**config.mk**
```make
export PLATFORM = ihp-sg13g2
export DESIGN_NAME = mem_store_buffer
export DESIGN_NICKNAME = d
export VERILOG_FILES = /design/src/rtl/mem_store_buffer.sv
export SDC_FILE = /design/constraint.sdc
export NUM_CORES = 1
export LEC_CHECK = 0
export ABC_AREA = 1
export BUFFER_PORTS_ARGS = -buffer_cell sg13g2_buf_4
export CAP_MARGIN = 20
export CORE_UTILIZATION = 55
export CTS_CLUSTER_DIAMETER = 120
export DETAILED_ROUTE_END_ITERATION = 12
export GPL_TIMING_DRIVEN = 0
export HOLD_SLACK_MARGIN = 0.15
export PLACE_DENSITY = 0.77
export SLEW_MARGIN = 20
export SYNTH_ARGS = -nofsm -noshare
export SYNTH_HDL_FRONTEND = slang
export SYNTH_SLANG_ARGS = --single-unit
```
**constraint.sdc**
```tcl
create_clock -name clk -period 1.7 [get_ports clk]
set_clock_uncertainty 0.05 [all_clocks]
set_input_delay 0.085 -clock clk [delete_from_list [all_inputs] [get_ports clk]]
set_output_delay 0.085 -clock clk [all_outputs]
set_load 0.005 [all_outputs]
```
**src/rtl/mem_store_buffer.sv**
```systemverilog
// Store buffer ahead of the data memory: queues stores, drains one per
// idle cycle, gives loads the port and forwards the youngest matching store.
module mem_store_buffer #(
    parameter int DEPTH = 4,
    parameter int AW    = 16,
    parameter int DW    = 16
) (
    input  logic                       clk,
    input  logic                       rst_n,
    input  logic                       st_valid,
    output logic                       st_ready,
    input  logic [AW-1:0]              st_addr,
    input  logic [DW-1:0]              st_data,
    input  logic                       ld_valid,
    input  logic [AW-1:0]              ld_addr,
    output logic [DW-1:0]              ld_data,
    output logic                       ld_fwd,
    output logic                       mem_write,
    output logic                       mem_read,
    output logic [AW-1:0]              mem_addr,
    output logic [DW-1:0]              mem_wdata,
    input  logic [DW-1:0]              mem_rdata,
    output logic                       sb_empty,
    output logic [$clog2(DEPTH):0]     sb_count
);

    localparam int PW = $clog2(DEPTH);
    localparam logic [PW:0] CNT_FULL = (PW+1)'(DEPTH);

    logic [AW-1:0] r_addr [DEPTH];
    logic [DW-1:0] r_data [DEPTH];
    logic [PW-1:0] r_head;
    logic [PW-1:0] r_tail;
    logic [PW:0]   r_count;

    logic          w_push;
    logic          w_pop;
    logic          w_hit;
    logic [DW-1:0] w_fwd_data;
    logic [PW-1:0] w_idx;

    assign st_ready = (r_count != CNT_FULL);
    assign sb_empty = (r_count == '0);
    assign sb_count = r_count;
    assign w_push   = st_valid && st_ready;
    assign w_pop    = (r_count != '0) && !ld_valid;

    // Walk oldest to youngest so the last hit is the youngest match.
    always_comb begin
        w_hit      = 1'b0;
        w_fwd_data = '0;
        w_idx      = r_head;
        for (int i = 0; i < DEPTH; i++) begin
            w_idx = r_head + PW'(i);
            if (((PW+1)'(i) < r_count) &&
                (r_addr[w_idx][8:1] == ld_addr[8:1])) begin
                w_hit      = 1'b1;
                w_fwd_data = r_data[w_idx];
            end
        end
    end

    always_comb begin
        mem_write = 1'b0;
        mem_read  = 1'b0;
        mem_addr  = '0;
        mem_wdata = '0;
        ld_data   = '0;
        ld_fwd    = 1'b0;
        if (ld_valid) begin
            mem_read = 1'b1;
            mem_addr = ld_addr;
            ld_fwd   = w_hit;
            ld_data  = w_hit ? w_fwd_data : mem_rdata;
        end else if (w_pop) begin
            mem_write = 1'b1;
            mem_addr  = r_addr[r_head];
            mem_wdata = r_data[r_head];
        end
    end

    always_ff @(posedge clk) begin
        if (w_push) begin
            r_addr[r_tail] <= st_addr;
            r_data[r_tail] <= st_data;
        end
    end

    always_ff @(posedge clk or negedge rst_n) begin
        if (!rst_n) begin
            r_head  <= '0;
            r_tail  <= '0;
            r_count <= '0;
        end else begin
            if (w_push) r_tail <= r_tail + 1'b1;
            if (w_pop)  r_head <= r_head + 1'b1;
            if (w_push && !w_pop)
                r_count <= r_count + 1'b1;
            else if (w_pop && !w_push)
                r_count <= r_count - 1'b1;
        end
    end

endmodule

```
Word-level counts from Yosys, hierarchy flattened
Memories as Yosys holds them, arrays and structs flattened.
Cells that the tools add are included.
{"block": "totals", "ff_bits": 7, "mem_bits_rw": 128, "in_bits": 68, "output_inout_bits": 56, "mem_count": 2}
{"block": "classes", "n_addsub": 6, "n_lt_le_gt_ge": 4, "n_eq_ne": 5, "muxes": 22, "n_reduce_logical": 14}
{"name": "r_addr", "words": 4, "word_bits": 16, "rd": 4, "rd_clocked_by_memory_dff": 0, "write_ports": 1, "line_no": "30", "source": "logic [AW-1:0] r_addr [DEPTH];"}
{"name": "r_data", "words": 4, "word_bits": 16, "rd": 4, "rd_clocked_by_memory_dff": 0, "write_ports": 1, "line_no": "31", "source": "logic [DW-1:0] r_data [DEPTH];"}
{"operator": "$mux W16", "n": 10}
{"operator": "$eq A8 B8 Y1", "n": 4}
{"operator": "$mux W1", "n": 10}
{"operator": "$logic_and A1 B1 Y1", "n": 8}
{"operator": "$lt A1 B3 Y1 const A", "n": 2}
{"operator": "$lt A2 B3 Y1 const A", "n": 2}
{"operator": "$mux W3", "n": 2}
{"operator": "$add A2 B1 Y2 const B", "n": 2}
{"operator": "$add A2 B2 Y2 const B", "n": 2}
{"operator": "$add A3 B1 Y3 const B", "n": 1}
{"operator": "$logic_not A1 Y1", "n": 3}
{"operator": "$logic_not A3 Y1", "n": 1}
{"operator": "$ne A3 B3 Y1 const B", "n": 1}
{"operator": "$reduce_bool A3 Y1", "n": 1}
{"operator": "$sub A3 B1 Y3 const B", "n": 1}
{"operator": "$reduce_bool A2 Y1", "n": 1}

Logic depth before layout (Yosys ltp)
Gate-level depths: netlist of the first run.
An unclocked memory read counts as a cell.
{"block": "depth", "ltp_word": 9, "ltp_mapped": 19, "ltp_nobuf": 15}

Worst setup path after synthesis of the first run
OpenSTA, ideal clock, no wires.
{"block": "synth_path", "kind": "register to output", "startpoint": "register r_head[0]", "endpoint": "output port ld_data[10]", "t_arrival_ps": 1413, "required_time_ps": 1565, "setup_slack_ps": 152, "path_stages_with_launch": 16, "n_path_buf": 4, "path_cell_list": "dfrbpq_1 -> buf_8 -> xor2_1 -> buf_8 -> nand2_1 -> nand2_1 -> xnor2_1 -> nor2_1 -> nor2b_2 -> nand2_2 -> buf_8 -> nand2_2 -> buf_8 -> nor3_2 -> nor2b_2 -> a21oi_2"}
{"block": "synth_between", "elab_chain_len": 9, "elab_cells_between_ends": 23}
{"item": "from (decl)", "line_no": "32", "source": "logic [PW-1:0] r_head;"}
{"item": "from (signal assigned)", "line_no": "96", "source": "if (w_pop) r_head <= r_head + 1'b1;"}
{"item": "$add A2 B1 Y2 or $mem_v2 Z4 W16 (tied branches)"}
{"item": "$mem_v2 Z4 W16 or $eq A8 B8 Y1 (tied branches)"}
{"item": "$eq A8 B8 Y1 or $logic_and A1 B1 Y1 (tied branches)", "line_no": "56, 55"}
{"item": "$logic_and A1 B1 Y1 (tied with other cells)", "line_no": "55", "source": "if (((PW+1)'(i) < r_count) &&"}
{"item": "$mux W16 or $mux W1 (tied branches) (3 in series)", "line_no": "55"}
{"item": "$mux W16 (*)", "line_no": "74", "source": "ld_data = w_hit ? w_fwd_data : mem_rdata;"}
{"item": "$mux W16 (*)", "line_no": "70", "source": "if (ld_valid) begin"}
{"item": "to (decl)", "line_no": "16", "source": "output logic [DW-1:0] ld_data,"}
Every way passes the cells marked *; elsewhere a longest branch is shown, timed or not.

Worst setup path after layout of the first run
{"block": "layout_path", "startpoint": "register r_head[0]", "endpoint": "output port ld_data[12]"}
The elaborated chain is that of the path after synthesis.

==> flow_metrics.tcl, run 1 <==
set metrics [dict create \
    status "finished, violations left" \
    failed_checks "max-fanout violations, negative setup slack" \
    hold_path.class "flip-flop to flip-flop" \
    cts-buffers-inserted 49 \
    syn_inst 1466 \
    drive_above_1_share_pct 24.9 \
    peakVddDrop_uv 18800 \
    cts.sink_count 135 \
    crit_slowest_cell "dfrbpq_2" \
    area_growth_pct 48.2 \
    critical_path_class "flip-flop to output port" \
    post-place-ws_ps -888 \
    grt_use_total_pct 15.5 \
    ant_nets 0 \
    cts_root_buf "buf_8" \
    place.port_buffers 118 \
    endpoint_kind "output port" \
    clockBufferDepth 3 \
    finalSetupViolations 44 \
    p_per_area_nw_per_um2 897 \
    worstMarginPinSlew_ps 341 \
    insertion_delay_ps 380 \
    synth_warnings 1 \
    finalHoldViolCount 0 \
    dieWidth_microns 214 \
    finalCriticalPeriod_ps 2390 \
    initial_core_util_pct 56.8 \
    critPathMaxFanout 8 \
    wl_per_cell_microns 28.8 \
    synth_area_per_cell_sq_um 12.0 \
    finalCoreUtilization_pct 84.2 \
    drc 0 \
    yosys.area_share.simple_pct 32.5 \
    synth_mux_area_share_pct 0.926 \
    antenna_found_initial 0 \
    drv_fanout 1 \
    cts_tree "done" \
    synth.distinct_cells 30 \
    critPathMaxStageDelay_ps 190 \
    fin_ws_ps -692 \
    antenna_cells 0 \
    seq_area_frac_synth_pct 37.5 \
    crit_top_cell "buf_16" \
    synth-xor-area-share_pct 1.73 \
    grt_max_degree 17 \
    cp_data_arrival_time_ps 2260 \
    grt_overflow 0 \
    slew_headroom_pct 86.4 \
    totalWireLength_microns 56800 \
    vias 12158 \
    drtPass1Iterations 5 \
    synth_compound_area_share_pct 16.5 \
    critPathBufInv 8 \
    dp.cells 1802 \
    grt_pass1_wl_microns 80500 \
    clkTransAtPathRegs_ps 30 \
    ys_ff_latch 135 \
    final_cells 1970 \
    num-fill-cells 1147 \
    row_count 46 \
    whs_ps 241 \
    hpwlAfterDp_microns 39200 \
    totalPowerFinal_mw 23.5 \
    grt_pass1_vias 11504 \
    io_pins 124 \
    h-tree-depth 5 \
    core_sq_um 31000 \
    n_tap_cell 0 \
    fin_crit_sh_pct 141 \
    critPathTopFamily "simple AND/OR/NAND/NOR gates" \
    rsz0062_at_grt "true" \
    gp_congestion 0.504 \
    drtIter0Drc 1117 \
    num-nets-final 2033 \
    critical_path_required_ps 1560 \
    die_h_microns 214 \
    vias_per_cell 6.17 \
    drv_slew 0 \
    dieArea_sq_um 45800 \
    max_cap_viol_count 0 \
    syn_area_sq_um 17600 \
    max_freq_mhz 418 \
    synth_comb_area_leader "simple AND/OR/NAND/NOR gates" \
    path_cells "buf_8, buf_16, buf_16, buf_16, buf_16, nand2_2, nand3_1, nand3_1, nand2_1, nor2_2, nand3_1, nor2_2, buf_8, buf_16, nand3_1, nand2_1, nand2_2, a21oi_2, buf_8" \
    start_kind "flip-flop" \
    power.leakage_nw 579 \
]
-- timing repair --
item,CTS,global route
hold buffers,34,0
hold endpoints to repair,140,0
setup buffers,91,22
endpoints found under the setup margin,164,164
gates cloned,0,0
pin swaps,66,40
resized for setup,291,127
-- cells in the mapped netlist (all sizes together) --
library cell / n / area share, %
a221oi: 1 / 0.082
buf: 101 / 5.9
inv: 157 / 4.9
o21ai: 241 / 12
nor2b: 40 / 2.3
and3: 1 / 0.072
tiehi: 1 / 0.041
nor3: 26 / 1.7
a21oi: 70 / 3.9
dfrbpq: 135 / 38
nand3: 79 / 4.1
nand2b: 6 / 0.31
nand3b: 1 / 0.072
and2: 2 / 0.10
nor2: 145 / 6.0
nand2: 428 / 18
xnor2: 19 / 1.6
a21o: 2 / 0.14
xor2: 2 / 0.16
mux2: 9 / 0.93
-- path summary, 6_finish.rpt --
check | from | endpoint | slack [ps] | depth (start not counted)
min in group asynchronous | rst_n | sb_count[2]$_DFFE_PN0P_ | 270 | 2
worst min-delay path | r_addr[0][14]$_DFFE_PP_ | r_addr[0][14]$_DFFE_PP_ | 240 | 2
worst min register to register | r_addr[0][14]$_DFFE_PP_ | r_addr[0][14]$_DFFE_PP_ | 240 | 2
worst max-delay path | r_head[0]$_DFFE_PN0P_ | ld_data[12] | -690 | 19
worst max register to register | sb_count[1]$_DFFE_PN0P_ | r_data[2][10]$_DFFE_PP_ | 70 | 12
max in group asynchronous | rst_n | r_tail[1]$_DFFE_PN0P_ | 1300 | 2
-- logic make-up after synthesis --
group,after synthesis
multiplexers,9
flip-flops,135
buffers and inverters,258
AO/OA/AOI/OAI,314
other,1
AND/OR/NAND/NOR,728
XOR/XNOR,21
-- cells in the final DEF (no fill, tap or decap) --
master | synthesis | final
and3_1 | 1 | 1
a21o_2 | 0 | 1
nor3_2 | 9 | 18
nand3b_1 | 1 | 1
dfrbpq_2 | 0 | 5
mux2_1 | 9 | 9
nor2_2 | 3 | 24
xnor2_1 | 19 | 19
dfrbpq_1 | 135 | 130
a21oi_2 | 9 | 31
nand2b_2 | 0 | 1
nor2_1 | 142 | 121
nor2b_1 | 30 | 24
a21o_1 | 2 | 1
inv_4 | 1 | 2
buf_16 | 0 | 40
a221oi_1 | 1 | 1
dlygate4sd3_1 | 0 | 34
buf_1 | 72 | 128
buf_4 | 5 | 133
tiehi | 1 | 128
o21ai_1 | 241 | 241
a21oi_1 | 61 | 39
inv_2 | 2 | 4
nand2_2 | 11 | 79
and2_1 | 2 | 2
buf_8 | 16 | 108
inv_1 | 154 | 158
nand2b_1 | 6 | 5
nor3_1 | 17 | 8
nor2b_2 | 10 | 16
nand3_1 | 79 | 79
buf_2 | 8 | 28
xor2_1 | 2 | 2
nand2_1 | 417 | 349
-- metal layers --
metal,global-route usage (%),share of wire [%],routed length [microns]
Metal4,1.17,10,5670
Metal3,24.7,43,24500
Metal5,0,0.42,240
Metal2,37.4,46,26400
-- sequential cells by signal, summed over array words and instances (netlist names) --
register  cells
r_data       64
sb_count      3
r_tail        2
r_addr       64
r_head        2
-- final cells by class --
class                   count  area (sq um)  area share [%]
inverters                 157           873            3.34
tie cells                 128           929            3.55
clock inverters             7          38.1           0.146
multi-input cells        1072          9640            36.9
flip-flops and latches    135          6620            25.3
plain buffers             101          1550            5.95
clock buffers              49          1500            5.76
repair buffers            321          4970            19.0
-- per-stage QoR --
step	cell area, sq um	setup TNS, ps
final	26100	-20460
after global routing	26100	-26770
after CTS	25400	-16810
after detailed placement	20900	-31080
after global placement	20300	-5610
after floorplan	18600	0
-- report_power, final --
group | switching [mW] | internal, mW
logic | 6.67 | 5.53
clock network | 1.26 | 2.80
registers | 0.866 | 6.34
-- tightest hold or removal path: stages (launching register included) --
cell,delay [ps]
dfrbpq_1,180
nand2_1,40
o21ai_1,40
(Power assumes the default switching activity.)
==> run 2: changes to the inputs <==
- ABC_AREA: 1 -> 0
==> flow_metrics.tcl, run 2 <==
set metrics [dict create \
    dieArea_sq_um 43600 \
    grt_pass1_vias 8109 \
    grt_max_degree 17 \
    synth_most_common_cell "mux2_1" \
    core_sq_um 29500 \
    die_h_microns 209 \
    initial_core_util_pct 56.3 \
    synth-xor-area-share_pct 3.41 \
    path_cells "buf_16, buf_16, buf_16, buf_16, mux2_1, mux2_1, a22oi_1, nand4_1, buf_2, buf_8, nand2b_2, buf_16, buf_1, buf_8, a221oi_1, nand3b_1, nand2_1, buf_4" \
    max_freq_mhz 368 \
    rsz0062_at_grt "true" \
    grt_pass1_wl_microns 62500 \
    hpwlAfterDp_microns 30100 \
    wl_metal3_microns 19800 \
    insertion_delay_ps 380 \
    synth_compound_area_share_pct 4.27 \
    cp_data_arrival_time_ps 2590 \
    ant_nets 0 \
    worstMarginPinSlew_ps 335 \
    endpoint_kind "output port" \
    antenna_found_initial 0 \
    totalWireLength_microns 46400 \
    use_metal4_pct 0.920 \
    drc 0 \
    synth_top_area_share_pct 39.8 \
    synth_warnings 1 \
    wl_metal2_microns 22900 \
    failed_checks "max-fanout violations, negative setup slack" \
    clkTransAtPathRegs_ps 30 \
    vias 8315 \
    synth_area_leader_cell "dfrbpq_1" \
    cts-buffers-inserted 49 \
    vias_per_cell 6.55 \
    slew_headroom_pct 86.6 \
    fin_ws_ps -1020 \
    finalHoldViolCount 0 \
    route.metal4.wl_microns 3620 \
    fin_crit_sh_pct 160 \
    place.port_buffers 114 \
    wl_per_cell_microns 36.5 \
    finalCoreUtilization_pct 81.6 \
    gp_congestion 0.519 \
    yosys.area_share.simple_pct 9.64 \
    finalSetupViolations 42 \
    cts_root_buf "buf_8" \
    drv_fanout 1 \
    seq_area_frac_synth_pct 39.8 \
    critical_path_class "flip-flop to output port" \
    drive_above_1_share_pct 24.7 \
    max_cap_viol_count 0 \
    power.leakage_nw 613 \
    finalCriticalPeriod_ps 2720 \
    synth.distinct_cells 32 \
    num-fill-cells 993 \
    mostFrequentLayoutCells "310 x mux2_1, 134 x buf_4, 131 x dfrbpq_1, 128 x tiehi, 80 x buf_1" \
    drv_slew 0 \
    n_tap_cell 0 \
    cts_tree "done" \
    synthTopCellsByArea "dfrbpq_1 40%, mux2_1 34%, mux4_1 3.0%" \
    row_count 45 \
    grtUsagemetal2_pct 31.6 \
    status "finished, violations left" \
    num-nets-final 1332 \
    grt_busiest_layer "Metal2" \
    final_common_cell "mux2_1" \
    syn_area_sq_um 16600 \
    crit_slowest_cell "a221oi_1" \
    critPathMaxFanout 5 \
    critical_path_required_ps 1560 \
    grt_use_total_pct 13.0 \
    clockBufferDepth 3 \
    critPathTopFamily "buffers and inverters" \
    critPathMaxStageDelay_ps 210 \
    crit_top_cell "buf_16" \
    hold_path.class "primary input to flip-flop" \
    ys_top_cells_by_count "313 x mux2_1, 135 x dfrbpq_1, 56 x buf_1, 34 x a22oi_1, 28 x nand2_1" \
    area_growth_pct 44.9 \
    critPathBufInv 10 \
    io_pins 124 \
    synth_comb_area_leader "multiplexers" \
    start_kind "flip-flop" \
    totalPowerFinal_mw 23.2 \
    peakVddDrop_uv 15400 \
    p_per_area_nw_per_um2 966 \
    metal3_usage_pct 20.5 \
    cts.sink_count 135 \
    syn_inst 821 \
    dieWidth_microns 209 \
    synth_area_per_cell_sq_um 20.2 \
    drtPass1Iterations 6 \
    synth_mux_area_share_pct 37.2 \
    ys_ff_latch 135 \
    grt_overflow 0 \
    ys.flop_type "dfrbpq_1" \
    drtIter0Drc 652 \
    antenna_cells 0 \
    h-tree-depth 5 \
]
[run 2: cell count changes after synthesis, sizes merged, moves of 19 or more]
| cell | change |
|---|---|
| a21oi | -68 |
| buf | -19 |
| a22oi | +34 |
| nor2b | -22 |
| nand3 | -73 |
| nand2 | -400 |
| mux2 | +304 |
| nand3b | +19 |
| inv | -137 |
| o21ai | -236 |
| nor2 | -141 |
| nor3 | -23 |
| nand2b | +20 |
[run 2: what timing repair did]
| action | CTS | global route |
|---|---|---|
| gates resized for setup | 202 | 70 |
| setup buffers | 41 | 28 |
| hold buffers | 35 | 0 |
| hold endpoints to repair | 142 | 0 |
| endpoints found under the setup margin | 152 | 144 |
| pin swaps | 34 | 29 |
[run 2: stage by stage]
step / TNS (ps) / area, sq um / std cells / worst slack, ps / hold slack, ps
after detailed placement: -68340 / 19600 / 1122 / -1450 / 241
final: -22440 / 24100 / 1269 / -1020 / 244
after CTS: -18730 / 23500 / 1249 / -923 / 222
after global placement: -18400 / 19200 / 1062 / -420 / 240
after floorplan: 0 / 17500 / 948 / 43.2 / 132
after global routing: -26630 / 24100 / 1269 / -1140 / 210
[run 2: power breakdown]
group / internal, mW / switching, mW / total, mW
clock: 2.80 / 1.22 / 4.02
sequential: 6.54 / 0.891 / 7.43
combinational: 7.21 / 4.58 / 11.8
total: 16.5 / 6.69 / 23.2
[run 2: cell type report]
| cell class | instances | area, sq um | area share (%) |
|---|---|---|---|
| tie cells | 128 | 929 | 3.86 |
| multi-input cells | 583 | 9150 | 38.0 |
| clock buffers | 49 | 1500 | 6.25 |
| repair buffers | 276 | 4430 | 18.4 |
| flip-flops and latches | 135 | 6620 | 27.5 |
| inverters | 20 | 111 | 0.460 |
| plain buffers | 71 | 1270 | 5.27 |
| clock inverters | 7 | 38.1 | 0.158 |
[run 2: final timing paths]
| check | to | startpoint | cells after the start | slack, ps |
|---|---|---|---|---|
| max in group asynchronous | r_head[1]$_DFFE_PN0P_ | rst_n | 2 | 1310 |
| min reg2reg | sb_count[2]$_DFFE_PN0P_ | sb_count[2]$_DFFE_PN0P_ | 1 | 250 |
| max reg2reg | r_data[3][12]$_DFFE_PP_ | sb_count[1]$_DFFE_PN0P_ | 9 | 60 |
| min | r_data[3][8]$_DFFE_PP_ | st_data[8] | 3 | 240 |
| min in group asynchronous | r_tail[1]$_DFFE_PN0P_ | rst_n | 2 | 260 |
| max | ld_data[6] | r_head[1]$_DFFE_PN0P_ | 18 | -1020 |
[run 2: kinds of logic after synthesis]
logic type,after synthesis
buffers and inverters,102
AO/OA/AOI/OAI,60
flip-flops,135
other,1
AND/OR/NAND/NOR,158
XOR/XNOR,39
multiplexers,326
[run 2: tightest hold or removal path: stages]
cell           delay, ps
dlygate4sd3_1        360
buf_4                 80
mux2_1               100
[run 2: per-layer routing]
layer   part of all wire, %  vias to the layer above
Metal5                 0.24                        -
Metal4                  7.8                       12
Metal3                   43                      441
Metal2                   49                     3989
Metal1                    -                     3873
==> run 3: changes to the inputs <==
- REMOVE_ABC_BUFFERS: default -> 1
==> flow_metrics.tcl, run 3 (synthesis results as in run 2) <==
set metrics [dict create \
    status "finished, violations left" \
    failed_checks "max-fanout violations, negative setup slack" \
    worstMarginPinSlew_ps 308 \
    max_freq_mhz 399 \
    cts-buffers-inserted 49 \
    hpwlAfterDp_microns 27100 \
    power_switching_mw 6.05 \
    clockBufferDepth 3 \
    grt_use_total_pct 12.0 \
    multiInputGateArea_sq_um 9150 \
    cts.sink_count 135 \
    grt_pass1_wl_microns 58100 \
    core_sq_um 29500 \
    finalCriticalPeriod_ps 2510 \
    num-fill-cells 1065 \
    finalHoldViolCount 0 \
    r2r_start "sb_count[2]$_DFFE_PN0P_" \
    max_cap_viol_count 0 \
    gp_congestion 0.492 \
    p_seq_share_pct 33.5 \
    io_pins 124 \
    peakVddDrop_uv 11300 \
    place_area_sq_um 19200 \
    post-place-ws_ps -1650 \
    rsz0062_at_grt "true" \
    final_common_cell "mux2_1" \
    drtIter0Drc 582 \
    tns_ps -13070 \
    dieArea_sq_um 43600 \
    totalWireLength_microns 40900 \
    place.port_buffers 123 \
    insertion_delay_ps 380 \
    finalCoreUtilization_pct 78.7 \
    antenna_found_initial 0 \
    totalPowerFinal_mw 21.9 \
    min_from "st_addr[8]" \
    power.leakage_nw 638 \
    clkTransAtPathRegs_ps 20 \
    critical_path_required_ps 1560 \
    slew_headroom_pct 87.7 \
    critPathMaxFanout 8 \
    hold_path.class "primary input to flip-flop" \
    drv_slew 0 \
    initial_core_util_pct 56.3 \
    wl_per_cell_microns 32.8 \
    drv_fanout 1 \
    area_growth_pct 39.7 \
    cp-startpoint "r_head[1]$_DFFE_PN0P_" \
    mostFrequentLayoutCells "310 x mux2_1, 144 x buf_4, 132 x dfrbpq_1, 128 x tiehi, 75 x buf_1" \
    finalSetupViolations 18 \
    grt_max_degree 17 \
    grt_pass1_vias 7865 \
    vias_per_cell 6.25 \
    h-tree-depth 5 \
    fin_crit_sh_pct 147 \
    cts_root_buf "buf_8" \
    cp_data_arrival_time_ps 2370 \
    num-nets-final 1310 \
    drc 0 \
    row_count 45 \
    drtPass1Iterations 5 \
    whs_ps 241 \
    die_h_microns 209 \
    dieWidth_microns 209 \
    final_cells 1247 \
    clkPwrFrac_pct 18.2 \
    drive_above_1_share_pct 23.6 \
    dp.cells 1085 \
    start_kind "flip-flop" \
    ant_nets 0 \
    vias 7792 \
    n_tap_cell 0 \
    p_sw_share_pct 27.6 \
    design_area_sq_um 23200 \
    p_int_mw 15.9 \
    p_per_area_nw_per_um2 946 \
    seqCellArea_sq_um 6620 \
    combPwrFrac_pct 48.3 \
    cts_tree "done" \
    critical_path_class "flip-flop to output port" \
    fin_ws_ps -807 \
    antenna_cells 0 \
    grt_overflow 0 \
    endpoint_kind "output port" \
]
## run 3: cell types whose count changed in the layout (fill, tap and decap cells not counted), moves of 3 or more
cell and delta:
buf_1 -5, buf_16 -17, buf_2 -3, buf_4 +10
buf_8 -6, nand2_1 +4, nand2_2 -4
## run 3: worst paths after layout
check	endpoint	slack, ps	depth (start not counted)
worst max-delay path	ld_data[13]	-810	17
min in group asynchronous	sb_count[1]$_DFFE_PN0P_	250	2
max in group asynchronous	r_head[0]$_DFFE_PN0P_	1320	2
worst max register to register	r_data[2][9]$_DFFE_PP_	20	9
worst min register to register	r_addr[3][15]$_DFFE_PP_	270	1
worst min-delay path	r_addr[1][8]$_DFFE_PP_	240	3
## run 3: layer usage
| metal | wire (microns) | vias up | GRT usage, % |
|---|---|---|---|
| Metal1 | - | 3823 | - |
| Metal2 | 21200 | 3604 | 30.3 |
| Metal3 | 16900 | 359 | 18.0 |
| Metal4 | 2770 | 6 | 1.01 |
| Metal5 | 23 | - | 0 |
## run 3: layout make-up
| cell class | instances | area share (%) |
|---|---|---|
| multi-input combinational | 583 | 39.4 |
| sequential | 135 | 28.5 |
| inverter | 20 | 0.477 |
| clock inverter | 7 | 0.164 |
| clock buffer | 49 | 6.48 |
| tie | 128 | 4.00 |
| timing repair buffer | 325 | 20.9 |
## run 3: power by group through the flow
stage          Sequential (mW)  Clock, mW  Combinational [mW]
2_1_floorplan             7.46          0                6.60
3_3_place_gp              7.66          0                7.76
3_5_place_dp              7.34          0                8.48
4_1_cts                   7.33       3.99                9.85
5_1_grt                   7.51       4.16                11.2
6_report                  7.36       3.99                10.6
## run 3: worst max-delay path, cell delays in order, from the launching register on
cell,delay (ps)
dfrbpq_2,200
buf_8,90
buf_16,80
buf_16,70
mux2_1,190
mux2_1,140
xnor2_1,120
nand4_1,190
buf_1,120
buf_1,80
buf_1,80
buf_1,70
buf_1,120
nor2b_1,90
a221oi_1,90
nand3b_1,120
nand2_1,50
buf_4,90
## run 3: timing repair
action                                 CTS  global route
hold buffers                            34             0
setup endpoints to repair              120           133
cloned                                   0             0
setup buffers                           98            23
endpoints found under the hold margin  140             0
pin swaps                               48            37
resized for setup                      156            63
